File: config.mk
export PLATFORM = ihp-sg13g2
export DESIGN_NAME = uart_receiver_fsm
export DESIGN_NICKNAME = d
export VERILOG_FILES = /design/src/rtl/uart_receiver_fsm.sv
export SDC_FILE = /design/constraint.sdc
export NUM_CORES = 1
export LEC_CHECK = 0
export BUFFER_PORTS_ARGS = -buffer_cell sg13g2_buf_2
export CORE_MARGIN = 20
export CORE_UTILIZATION = 40
export CTS_CLUSTER_DIAMETER = 60
export DETAILED_ROUTE_END_ITERATION = 8
export GPL_TIMING_DRIVEN = 0
export SETUP_SLACK_MARGIN = 0.1
export SLEW_MARGIN = 15
export SYNTH_ARGS = -nofsm -noshare
export SYNTH_HDL_FRONTEND = slang
export SYNTH_SLANG_ARGS = --single-unit
File: constraint.sdc
create_clock -name UCLK -period 2.15 [get_ports UCLK]
set_input_delay 0.1075 -clock UCLK [delete_from_list [all_inputs] [get_ports UCLK]]
set_output_delay 0.1075 -clock UCLK [all_outputs]
set_load 0.005 [all_outputs]
File: src/rtl/uart_receiver_fsm.sv
// uart_receiver_fsm
//   UART receive path. The serial line is oversampled on UCLK, and a start
//   bit is qualified at its mid-point. Data bits are sampled at mid-bit and
//   shifted in LSB-first. Optional parity and the stop bit are then checked.
//   Each frame ends in exactly one registered one-cycle pulse: data_valid,
//   parity_error or framing_error.
//
// Ports
//   UCLK          in   receiver clock, OVERSAMPLE x baud rate
//   reset         in   asynchronous, active-high reset
//   rx_in         in   raw serial line, idle level 1
//   parity_enable in   frame carries a parity bit (captured at frame start)
//   parity_type   in   0 = even, 1 = odd (captured at frame start)
//   rx_data       out  last good byte, LSB = first received bit
//   data_valid    out  one-cycle pulse, rx_data updated with a good frame
//   parity_error  out  one-cycle pulse, parity mismatch
//   framing_error out  one-cycle pulse, stop bit sampled 0
//   busy          out  high in every state except IDLE
module uart_receiver_fsm #(
  parameter int DATA_WIDTH = 8,
  parameter int OVERSAMPLE = 8
) (
  input  logic                  UCLK,
  input  logic                  reset,
  input  logic                  rx_in,
  input  logic                  parity_enable,
  input  logic                  parity_type,
  output logic [DATA_WIDTH-1:0] rx_data,
  output logic                  data_valid,
  output logic                  parity_error,
  output logic                  framing_error,
  output logic                  busy
);

  localparam int SW = $clog2(OVERSAMPLE);
  localparam int BW = $clog2(DATA_WIDTH) + 1;

  // Sample point inside a bit, and the last oversample tick of a bit.
  localparam logic [SW-1:0] MID      = SW'(OVERSAMPLE / 2 - 1);
  localparam logic [SW-1:0] LAST     = SW'(OVERSAMPLE - 1);
  localparam logic [BW-1:0] LAST_BIT = BW'(DATA_WIDTH - 1);

  typedef enum logic [2:0] {
    IDLE   = 3'd0,
    START  = 3'd1,
    DATA   = 3'd2,
    PARITY = 3'd3,
    STOP   = 3'd4
  } state_t;

  state_t                  state;
  logic                    sync1;
  logic                    rx_s;
  logic [SW-1:0]           sample_cnt;
  logic [SW-1:0]           sample_next;
  logic [BW-1:0]           bit_cnt;
  logic [DATA_WIDTH-1:0]   shift_reg;
  logic                    xor_data;
  logic                    par_en;
  logic                    par_type;
  logic                    par_err;

  // Two-flop synchroniser on the asynchronous serial line.
  // NOTE: both flops reset to the idle level 1. A reset value of 0 would look
  // like a start bit on the first cycle after reset.
  always_ff @(posedge UCLK or posedge reset) begin
    if (reset) begin
      sync1 <= 1'b1;
      rx_s  <= 1'b1;
    end else begin
      sync1 <= rx_in;
      rx_s  <= sync1;
    end
  end

  // The oversample counter wraps explicitly, because OVERSAMPLE need not be
  // a power of two.
  always_comb begin
    sample_next = sample_cnt + SW'(1);
    if (sample_cnt == LAST) sample_next = '0;
  end

  assign busy = (state != IDLE);

  // NOTE: every register in this block uses non-blocking assignment, so all
  // decisions in one cycle see the values from the start of that cycle.
  always_ff @(posedge UCLK or posedge reset) begin
    if (reset) begin
      state         <= IDLE;
      sample_cnt    <= '0;
      bit_cnt       <= '0;
      shift_reg     <= '0;
      xor_data      <= 1'b0;
      par_en        <= 1'b0;
      par_type      <= 1'b0;
      par_err       <= 1'b0;
      rx_data       <= '0;
      data_valid    <= 1'b0;
      parity_error  <= 1'b0;
      framing_error <= 1'b0;
    end else begin
      // The status outputs are pulses. They are high only in the cycle after
      // the stop-bit evaluation.
      data_valid    <= 1'b0;
      parity_error  <= 1'b0;
      framing_error <= 1'b0;

      case (state)
        IDLE: begin
          if (!rx_s) begin
            state      <= START;
            sample_cnt <= '0;
            bit_cnt    <= '0;
            xor_data   <= 1'b0;
            par_err    <= 1'b0;
            // Frame format is frozen here, so it cannot change mid-frame.
            par_en     <= parity_enable;
            par_type   <= parity_type;
          end
        end

        START: begin
          sample_cnt <= sample_next;
          if (sample_cnt == MID && rx_s) begin
            state <= IDLE;  // line went high again before mid-bit: glitch
          end else if (sample_cnt == LAST) begin
            state   <= DATA;
            bit_cnt <= '0;
          end
        end

        DATA: begin
          sample_cnt <= sample_next;
          if (sample_cnt == MID) begin
            shift_reg <= {rx_s, shift_reg[DATA_WIDTH-1:1]};
            xor_data  <= xor_data ^ rx_s;
          end
          if (sample_cnt == LAST) begin
            bit_cnt <= bit_cnt + BW'(1);
            if (bit_cnt == LAST_BIT) state <= par_en ? PARITY : STOP;
          end
        end

        PARITY: begin
          sample_cnt <= sample_next;
          if (sample_cnt == MID) par_err <= ((xor_data ^ rx_s) != par_type);
          if (sample_cnt == LAST) state <= STOP;
        end

        STOP: begin
          sample_cnt <= sample_next;
          // Leaving at mid-stop leaves half a bit of margin, so the FSM can
          // catch a start bit that follows a single stop bit directly.
          if (sample_cnt == MID) begin
            state <= IDLE;
            if (!rx_s) begin
              framing_error <= 1'b1;
            end else if (par_err) begin
              parity_error <= 1'b1;
            end else begin
              rx_data    <= shift_reg;
              data_valid <= 1'b1;
            end
          end
        end

        default: begin
          state      <= IDLE;
          sample_cnt <= '0;
        end
      endcase
    end
  end

endmodule
**Word level (Yosys, flattened, before mapping)**

Cells that the tools add are included.

- Register bits after elaboration: 35
- Input bits: 5

- Reductions and logical operators: 14
- Bitwise logic cells: 3
- $add $sub $neg: 2
- Equal/unequal tests: 18
- Mux-type cells: 33

Operator list:

| kind | number |
|---|---|
| $mux 3 | 10 |
| $ne 2x2->1 const B | 9 |
| $mux 4 | 4 |
| $pmux 3 s5 | 1 |
| $mux 1 | 14 |
| $pmux 4 s3 | 1 |
| $eq 3x2->1 const B | 3 |
| $eq 3x3->1 const B | 2 |
| $pmux 3 s2 | 1 |
| $reduce_and 3->1 | 2 |
| $reduce_and 6->1 | 1 |
| $reduce_bool 3->1 | 2 |
| $reduce_and 5->1 | 1 |
| $add 4x1->4 const B | 1 |
| $eq 4x3->1 const B | 1 |
| $pmux 1 s2 | 2 |
| $reduce_and 2->1 | 2 |
| $reduce_and 4->1 | 1 |
| $reduce_bool 2->1 | 2 |
| $reduce_or 4->1 | 1 |
| $add 3x1->3 const B | 1 |
| $eq 3x1->1 const B | 1 |
| $logic_not 3->1 | 1 |
| $ne 3x3->1 const B | 1 |
| other kinds (4) | 5 |

**Longest topological paths before layout**

Gate-level depths: netlist (run 1).

- Word-level depth: 4
- Depth in mapped cells: 6

**Least setup slack after synthesis (run 1)**

No wires, ideal clock.

- Path kind: register to register
- From: register sample_cnt[0]
- To: register shift_reg[6]
- Setup slack: 1.157 ns
- Buffers on the path: 0
- Stages on the path, launching flop included: 4
- Arrival time: 0.872 ns
- Library setup time: 0.122 ns
- Cell sequence: dfrbpq_1 nand3b_1 nor3_2 mux2_1

- Word-level cells in the longest chain between the ends: 2

Ends and longest elaborated chain:

| what | RTL line | source |
|---|---|---|
| from (decl) | 54 | `logic [SW-1:0] sample_cnt;` |
| from (signal assigned) | 123 | `sample_cnt <= sample_next;` |
| from (signal assigned) | 133 | `sample_cnt <= sample_next;` |
| from (signal assigned) | 145 | `sample_cnt <= sample_next;` |
| $eq 3x2->1 | 134 | `if (sample_cnt == MID) begin` |
| $reduce_and 2->1 (no line) | -- |  |
| to (signal assigned) | 135 | `shift_reg <= {rx_s, shift_reg[DATA_WIDTH-1:1]};` |
| to (decl) | 57 | `logic [DATA_WIDTH-1:0] shift_reg;` |

No other way between the ends.
A chain may end at the register's enable or synchronous reset.

**Final worst setup path (run 1)**

- From: register sample_cnt[0]
- To: register rx_data[6]

- Word-level cells in the longest chain between the ends: 2

Ends and longest elaborated chain:

| what | RTL line | source |
|---|---|---|
| $eq 3x2->1 | 154 | `if (sample_cnt == MID) begin` |
| $reduce_and 4->1 (no line) | -- |  |
| to (signal assigned) | 161 | `rx_data <= shift_reg;` |
| to (decl) | 28 | `output logic [DATA_WIDTH-1:0] rx_data,` |

No other way between the ends.

==> metrics.md, run 1 <==
| Metric | Value |
|---|---|
| Status | `finished clean` |
| Clock Pin Slew Worst Setup and Hold Paths | `40 ps` |
| Clk Latency, worst-skew pair | `220 ps` |
| Htree depth | `3` |
| Hold Crit Class | `in -> reg` |
| FF-to-FF setup slack | `810 ps` |
| Final ANT Viol Nets | `0` |
| Die X | `125.2 µm` |
| Largest net degree at the start of global routing | `9` |
| Startpoint types | `flip-flop` |
| Via-to-Cell Ratio | `6.138` |
| Vias | `1,160` |
| Postcts setup bufs | `0` |
| CTS sink cnt | `35` |
| Final hold violation count | `0` |
| WHS Path Cells | `2` |
| Worst setup margin | `814.5 ps` |
| Gr ovfl total | `0` |
| Number of max-cap violations | `0` |
| Cells after Synth | `147` |
| Worst slew pin tran | `about 260 ps` |
| Worst path required time | `2260 ps` |
| Post-route minimum period | `1336 ps` |
| Clock Tree Root | `buf_4` |
| Synthesis-stage register bit count | `35` |
| Dpl cell area | `about 3100 µm²` |
| Final nets | `191` |
| Pins Over Slew Limit | `0` |
| Fin crit share | `62.12%` |
| Worst Reg-to-Reg Cells | `7` |
| Unrepaired setup endpoints after global routing | `false` |
| Leakage Power | `227.5 nW` |
| Synth Warn # | `1` |
| Clock skew | `3.855 ps` |
| Peak VDD IR | `0.005111 V` |
| Setup violations, final | `0` |
| Tot GR Track Use | `about 4.4%` |
| DP Wirelength | `about 3600 µm` |
| Cell area after layout | `3302 µm²` |
| Sequential area share after synthesis | `59.06%` |
| Top FF cell, synth | `dfrbpq_1` |
| Critical Path End Type | `flip-flop` |
| Core area | `6744 µm²` |
| Post-Synthesis Net Count | `152` |
| DR pass1 iterations | `4` |
| Port Buffers | `16` |
| CTS tree | `built` |
| Synthesized cell area | `2903 µm²` |
| Die ar. | `about 16,000 µm²` |
| CTS buffer count | `9` |
| Slew margin rel. | `about nine tenths` |
| Most frequent cells in the layout | `dfrbpq_1, mux2_1, buf_2, o21ai_1` |
| Max-fanout violation count | `0` |
| GP Congestion | `0.4748` |
| Pwr dens | `555.9 nW/µm²` |
| Mapped Avg Cell Area | `19.75 µm²` |
| Setup Crit Path Kind | `reg -> reg` |
| Diodes inserted | `0` |
| Tap cell count | `0` |
| FILL cells | `403` |
| First-pass GRT wire length | `7588 µm` |
| WP data arrival | `1440 ps` |
| Worst r2r src | `sample_cnt[0]` |
| Reg2Reg Capture Point | `rx_data[6]` |
| Placed cells | `174` |
| Setup_tns | `0 ps` |
| Hold Startpoint | `parity_enable` |
| Critical Path Fanout Max | `8` |
| Number of global-route vias before repair | `1,264` |
| Area of the multi-input gates | `~1100 µm²` |
| Wirelength per Cell | `24.86 µm` |
| Highest Clock Rate | `748.8 MHz` |
| WL final | `4699 µm` |
| Final non-filler cell total | `189` |
| Area added between synthesis and finish | `13.75%` |
| Initial antenna violation count | `0` |
| Overall die height | `125.2 µm` |
| Storage cell area | `1715 µm²` |
| Ports | `17` |
| WHS Endpoint | `par_en` |
| Layout cell share with drive strength beyond 1 | `17.46%` |
| Rows | `21` |
| Most common cell after layout, fill and taps aside | `dfrbpq_1` |
| Clock Tree Buf Depth | `2` |
| Synth unique cells | `29` |
| Initial core utilization | `43.05%` |
| 1st-iter DRT viols | `108` |
| Worst slack, placed | `813.0 ps` |
| Residual DRC | `0` |
-- cell families (layout without fill, tap and decap cells) --
logic type	after synthesis	after routing	share of synthesized area (%)
AOI/OAI and AO/OA	27	27	8.873
xor gates and xnor gates	4	4	2.000
buffers and inverters	14	56	3.250
DFF	35	35	59.06
muxes	17	17	10.63
and+or+nand+nor	50	50	16.19
-- Yosys cell counts (2+ instances only) --
master / instances / area, µm²
xnor2_1: 2 / 29.03
inv_1: 9 / 48.99
nand2_1: 7 / 50.80
nor2b_1: 5 / 45.36
nand2_2: 3 / 32.66
nor3_1: 6 / 54.43
and3_1: 2 / 25.40
buf_1: 3 / 21.77
nor3_2: 2 / 32.66
mux2_1: 17 / 308.4
nor2_1: 7 / 50.80
nand3_1: 7 / 63.50
dfrbpq_1: 35 / 1715
a21oi_1: 8 / 72.58
o21ai_1: 15 / 136.1
a22oi_1: 2 / 21.70
nand2b_1: 4 / 36.29
xor2_1: 2 / 29.03
-- repair_timing --
item	4_1_cts	5_1_grt
endpoints found under the hold margin	1	0
hold buffers	1	0
gates resized for setup	0	0
-- per-stage QoR --
step | utilization, % | hold WS [ps] | power [mW]
final | 48.96 | 72.72 | 1.836
after global routing | 48.96 | 43.17 | 1.930
after CTS | 48.96 | 66.96 | 1.844
after detailed placement | 46.38 | 187.2 | 1.529
after global placement | 45.20 | 185.3 | 1.494
after floorplan | - | 158.3 | 1.413
-- worst max-delay path, cell delays in order (launching register included) --
cell and delay (ps):
dfrbpq_1 260, nand2_2 110, nor2_2 120, nand3_1 130, nor2_1 90, buf_4 110, buf_1 200, mux2_1 210
-- layout make-up --
class / instances / area share [%]
timing repair buffer: 28 / 7.308
multi-input combinational: 98 / 33.13
sequential: 35 / 51.92
clock buffer: 9 / 3.956
clock inverter: 5 / 0.8242
buffer: 5 / 1.374
inverter: 9 / 1.484
-- power breakdown --
group / switching, mW / internal [mW]
Sequential: 0.0710 / 1.05
Combinational: 0.225 / 0.174
Clock: 0.153 / 0.160
Total: 0.449 / 1.39
-- routing by layer --
layer   vias to the layer above  routed length, µm  track usage (%)  part of all wire (%)
Metal5                        -                  0                0                     0
Metal3                       19               1975            6.714                    42
Metal4                        0                128                0                   2.7
Metal1                      621                  -                -                     -
Metal2                      520               2596            11.67                    55
-- worst max path at each step --
stage,endpoint,start,slack [ps],depth (start not counted)
6_report,rx_data[6],sample_cnt[0],810,7
5_1_grt,rx_data[5],sample_cnt[0],720,7
4_1_cts,rx_data[6],sample_cnt[0],800,7
3_5_place_dp,rx_data[6],sample_cnt[0],810,7
3_3_place_gp,bit_cnt[0],reset,960,2
2_1_floorplan,shift_reg[6],sample_cnt[0],1160,3
(Power assumes the default switching activity.)
==> run 2, diff against run 1 <==
clock period = 1.22 ns   (was 2.15 ns; I/O delays follow)
==> run 2 against run 1 <==
  * Worst setup slack got worse by 670 ps
  * Critical endpoint is now bit_cnt[3]
  * Highest routed layer is now Metal5
  * Sequential share of layout area is 2.5 points lower
  * Global-route usage about the same
  * Combinational power up 100%
==> metrics.md, run 2 (synthesized netlist as in run 1, its figures left out) <==
| Metric | Value |
|---|---|
| Status | `finished clean` |
| Dpl cell area | `3128 µm²` |
| Die ar. | `15,670 µm²` |
| 1st-iter DRT viols | `73` |
| Initial antenna violation count | `0` |
| Cell area after layout | `roughly 3500 µm²` |
| Worst-path cell chain | `buf_2 -> buf_4 -> nor2b_2 -> nand3_1 -> buf_1 -> nor2_1 -> a22oi_1 -> o21ai_1` |
| Most frequent cells in the layout | `dfrbpq_1, buf_1, buf_2, mux2_1, o21ai_1` |
| Htree depth | `3` |
| Most common cell after layout, fill and taps aside | `dfrbpq_1` |
| Pins Over Slew Limit | `0` |
| Unrepaired setup endpoints after global routing | `false` |
| Peak VDD IR | `0.01131 V` |
| CTS buffer count | `9` |
| Worst path required time | `1310 ps` |
| WL final | `between 4000 and 5000 µm` |
| GP Congestion | `roughly 0.47` |
| CP peak stage delay | `210 ps` |
| Gr ovfl total | `0` |
| Critical Path End Type | `flip-flop` |
| Die X | `125.2 µm` |
| Clock skew | `3.872 ps` |
| Clock Tree Root | `buf_4` |
| Startpoint types | `flip-flop` |
| Final ANT Viol Nets | `0` |
| Area added between synthesis and finish | `20.06%` |
| Clk Latency, worst-skew pair | `220 ps` |
| Critical Path Fanout Max | `8` |
| Final hold violation count | `0` |
| Hold Crit Class | `in -> reg` |
| Clock Pin Slew Worst Setup and Hold Paths | `40 ps` |
| Diodes inserted | `0` |
| FILL cells | `386` |
| Highest Clock Rate | `around 930 MHz` |
| First-pass GRT wire length | `7632 µm` |
| Worst slew pin tran | `224.0 ps` |
| DP Wirelength | `3575 µm` |
| Storage cell area | `about 1700 µm²` |
| Via-to-Cell Ratio | `6.187` |
| CP max stage cell | `dfrbpq_1` |
| Pwr dens | `960.8 nW/µm²` |
| Metal2 wire length | `around 2600 µm` |
| Vias | `~1,300` |
| WL Metal4 | `169 µm` |
| Ports | `17` |
| Initial core utilization | `43.05%` |
| Rows | `21` |
| Post-route minimum period | `1072 ps` |
| Largest net degree at the start of global routing | `9` |
| Layout cell share with drive strength beyond 1 | `around 23%` |
| Residual DRC | `0` |
| Clock Tree Buf Depth | `2` |
| Fin crit share | `87.89%` |
| CTS tree | `built` |
| WP data arrival | `roughly 1200 ps` |
| Final nets | `between 200 and 250` |
| Tot GR Track Use | `4.460%` |
| Number of max-cap violations | `0` |
| Setup violations, final | `0` |
| Number of global-route vias before repair | `1,265` |
| Setup Crit Path Kind | `reg -> reg` |
| Area of the multi-input gates | `1109 µm²` |
| Total Power | `between 3 and 4 mW` |
| Overall die height | `125.2 µm` |
| DR pass1 iterations | `4` |
| Port Buffers | `16` |
| Tap cell count | `0` |
| WHS | `31.77 ps` |
| Leakage Power | `220.6 nW` |
| Max-fanout violation count | `0` |
| Core area | `6744 µm²` |
| CTS sink cnt | `35` |
| Metal3 wire len | `2007 µm` |
| Wirelength per Cell | `23.77 µm` |
| Slew margin rel. | `91.07%` |
## run 2: cell types whose count changed in the layout (fill, tap and decap cells not counted), sizes merged
cell	change
dlygate4sd3	+1
buf	+13
## run 2: worst paths after layout
check / from / endpoint / slack, ps / cells after the start
setup / recovery: state[1] / bit_cnt[3] / 150 / 8
hold / removal: parity_type / par_type / 30 / 2
setup reg to reg: state[1] / bit_cnt[3] / 150 / 8
hold reg to reg: sync1 / rx_s / 200 / 0
max in group asynchronous: reset / data_valid / 640 / 4
min in group asynchronous: reset / state[0] / 260 / 3
## run 2: repair_timing
| item | CTS | global route |
|---|---|---|
| hold buffers | 1 | 1 |
| endpoints found under the setup margin | 20 | 25 |
| gates resized for setup | 8 | 9 |
| pin swaps | 2 | 4 |
| setup buffers | 3 | 10 |
| endpoints found under the hold margin | 1 | 1 |
## run 2: metrics by stage
step | setup TNS (ps) | instances | util, % | setup slack (ps)
4_1_cts | 0 | 192 | 49.66 | 102.8
3_5_place_dp | -904.9 | 174 | 46.38 | -117.0
2_1_floorplan | 0 | 147 | - | 226.7
5_1_grt | 0 | 203 | 51.68 | 86.77
3_3_place_gp | 0 | 163 | 45.20 | 69.42
6_report | 0 | 203 | 51.68 | 147.7
## run 2: worst max-delay path, delay by kind of cell (launching register included)
| kind | cells | cell delay (ps) |
|---|---|---|
| AOI/OAI and AO/OA | 2 | 120 |
| buffers and inverters | 3 | 320 |
| DFF | 1 | 210 |
| and+or+nand+nor | 3 | 290 |
## run 2: report_power, final
group	internal [mW]	switching, mW
combinational	0.384	0.427
clock	0.282	0.269
sequential	1.86	0.123
## run 2: routing by layer
layer | share of wire, % | vias up | track usage, %
Metal1 | - | 653 | -
Metal2 | 55 | 561 | 11.82
Metal3 | 42 | 40 | 6.668
Metal4 | 3.5 | 2 | 0
Metal5 | 0.041 | - | 0
## run 2: area by class of cell
type / count / area share [%]
Clock buffer: 9 / 3.748
Multi-Input combinational cell: 98 / 31.81
Sequential cell: 35 / 49.40
Timing Repair Buffer: 42 / 11.50
Buffer: 5 / 1.353
Clock inverter: 5 / 0.7808
Inverter: 9 / 1.406
==> run 3, diff against run 2 <==
GPL_TIMING_DRIVEN = 1   (was 0)
==> run 3 against run 2 <==
  * Clock power shrank 0.9%
  * Die area stayed put
  * Hold slack lost 2.8 ps
  * Clock skew rose by 1.1 ps
  * Via count fell by 7.5%
  * Sequential share of layout area increased by 1.1 points
  * Combinational power fell by 11%
  * Critical path type unchanged
  * Largest cell class unchanged
  * Largest power group unchanged
==> metrics.md, run 3 (synthesized netlist as in run 1, its figures left out) <==
| Metric | Value |
|---|---|
| Worst-path cell chain | `buf_4 -> nor2b_2 -> nand3_1 -> nor2_1 -> a22oi_1 -> o21ai_1` |
| Tap cell count | `0` |
| Most frequent cells in the layout | `dfrbpq_1, mux2_1, buf_2, o21ai_1, buf_1` |
| Pins Over Slew Limit | `0` |
| Peak VDD IR | `0.01033 V` |
| Unrepaired setup endpoints after global routing | `false` |
| Gr ovfl total | `0` |
| CTS buffer count | `9` |
| Dpl cell area | `3119 µm²` |
| Most common cell after layout, fill and taps aside | `dfrbpq_1` |
| CP peak stage delay | `approximately 250 ps` |
| First-pass GRT wire length | `7221 µm` |
| Storage cell area | `about 1700 µm²` |
| Final ANT Viol Nets | `0` |
| Final hold violation count | `0` |
| Worst Reg-to-Reg Cells | `6` |
| Critical Path End Type | `flip-flop` |
| CTS tree | `built` |
| Clock Tree Root | `buf_4` |
| Status | `finished clean` |
| FILL cells | `378` |
| Cell area after layout | `between 3000 and 4000 µm²` |
| Slew margin rel. | `about nine tenths` |
| Setup violations, final | `0` |
| GP Congestion | `0.4736` |
| Startpoint types | `flip-flop` |
| Residual DRC | `0` |
| Initial antenna violation count | `0` |
| Fin crit share | `86.56%` |
| Largest net degree at the start of global routing | `9` |
| CP max stage cell | `dfrbpq_1` |
| Clk Latency, worst-skew pair | `220 ps` |
| Die ar. | `about 16,000 µm²` |
| Diodes inserted | `0` |
| WL final | `4669 µm` |
| DP Wirelength | `3460 µm` |
| Area added between synthesis and finish | `17.31%` |
| Overall die height | `125.2 µm` |
| Wirelength per Cell | `24.07 µm` |
| Die X | `125.2 µm` |
| Ports | `17` |
| Core area | `6744 µm²` |
| WHS Path Cells | `2` |
| Number of max-cap violations | `0` |
| Layout cell share with drive strength beyond 1 | `22.68%` |
| Port Buffers | `16` |
| Max-fanout violation count | `0` |
| Setup Crit Path Kind | `reg -> reg` |
| Number of global-route vias before repair | `1,199` |
| Pwr dens | `962.5 nW/µm²` |
| CTS sink cnt | `35` |
| Final nets | `196` |
| Clock skew | `4.945 ps` |
| Initial core utilization | `43.05%` |
| Placed cells | `172` |
| Leakage Power | `about 230 nW` |
| Critical Path Fanout Max | `7` |
| Top Family by Delay on Critical Path | `simple AND/OR/NAND/NOR gates` |
| Hold Crit Class | `in -> reg` |
| Rows | `21` |
| Clock Tree Buf Depth | `2` |
| Worst path depth | `6` |
| Buf/Inv on CP | `1` |
| WP data arrival | `1150 ps` |
| Htree depth | `3` |
| Tot GR Track Use | `~4.3%` |
| Highest Clock Rate | `between 900 and 1000 MHz` |
| Via-to-Cell Ratio | `5.990` |
| Clock Pin Slew Worst Setup and Hold Paths | `40 ps` |
| Vias | `1,162` |
| Setup_tns | `0 ps` |
| Final non-filler cell total | `194` |
| Post-route minimum period | `1056 ps` |
| Worst path required time | `1320 ps` |
| 1st-iter DRT viols | `55` |
| DR pass1 iterations | `4` |
| Worst slew pin tran | `249.8 ps` |
| Area of the multi-input gates | `1119 µm²` |
[run 3: cell types whose count changed in the layout (fill, tap and decap cells not counted), sizes merged]
cell | previous run | this run
buf | 54 | 46
dlygate4sd3 | 2 | 1
[run 3: worst paths after layout]
| check | endpoint | slack [ps] | startpoint |
|---|---|---|---|
| worst max-delay path | bit_cnt[3] | 160 | state[1] |
| worst min-delay path | par_type | 30 | parity_type |
| worst max register to register | bit_cnt[3] | 160 | state[1] |
| worst min register to register | rx_s | 190 | sync1 |
| max in group asynchronous | data_valid | 730 | reset |
| min in group asynchronous | xor_data | 160 | reset |
[run 3: routing by layer]
layer	share of wire (%)	wire length, µm	up-vias	GRT usage [%]
Metal3	44	2055	22	6.645
Metal4	2.7	125	0	0.1200
Metal1	-	-	628	-
Metal2	53	2487	512	11.07
Metal5	0	0	-	0
[run 3: repair_timing]
item,in CTS,in global routing
setup endpoints to repair,8,20
pin swaps,0,4
setup buffers,0,7
endpoints found under the hold margin,1,0
gates resized for setup,1,10
hold buffers,1,0
[run 3: through the flow]
step	util (%)	setup slack (ps)	hold WS, ps	power [mW]
after global placement	46.25	166.1	170.4	2.654
after floorplan	-	226.7	111.8	2.490
after CTS	48.91	111.5	16.49	3.230
final	50.50	164.0	28.95	3.278
after global routing	50.50	90.06	3.151	3.440
after detailed placement	46.25	98.94	171.4	2.681
[run 3: layout make-up]
type / count / share of cell area (%)
flip-flops and latches: 35 / 50.45
multi-input cells: 98 / 32.87
repair buffers: 38 / 10.60
clock buffers: 9 / 3.836
inverters: 9 / 1.438
clock inverters: 5 / 0.7991
[run 3: power breakdown]
group,total [mW],switching [mW],internal [mW]
clock network,0.546,0.264,0.282
logic,0.720,0.379,0.341
registers,2.01,0.151,1.86
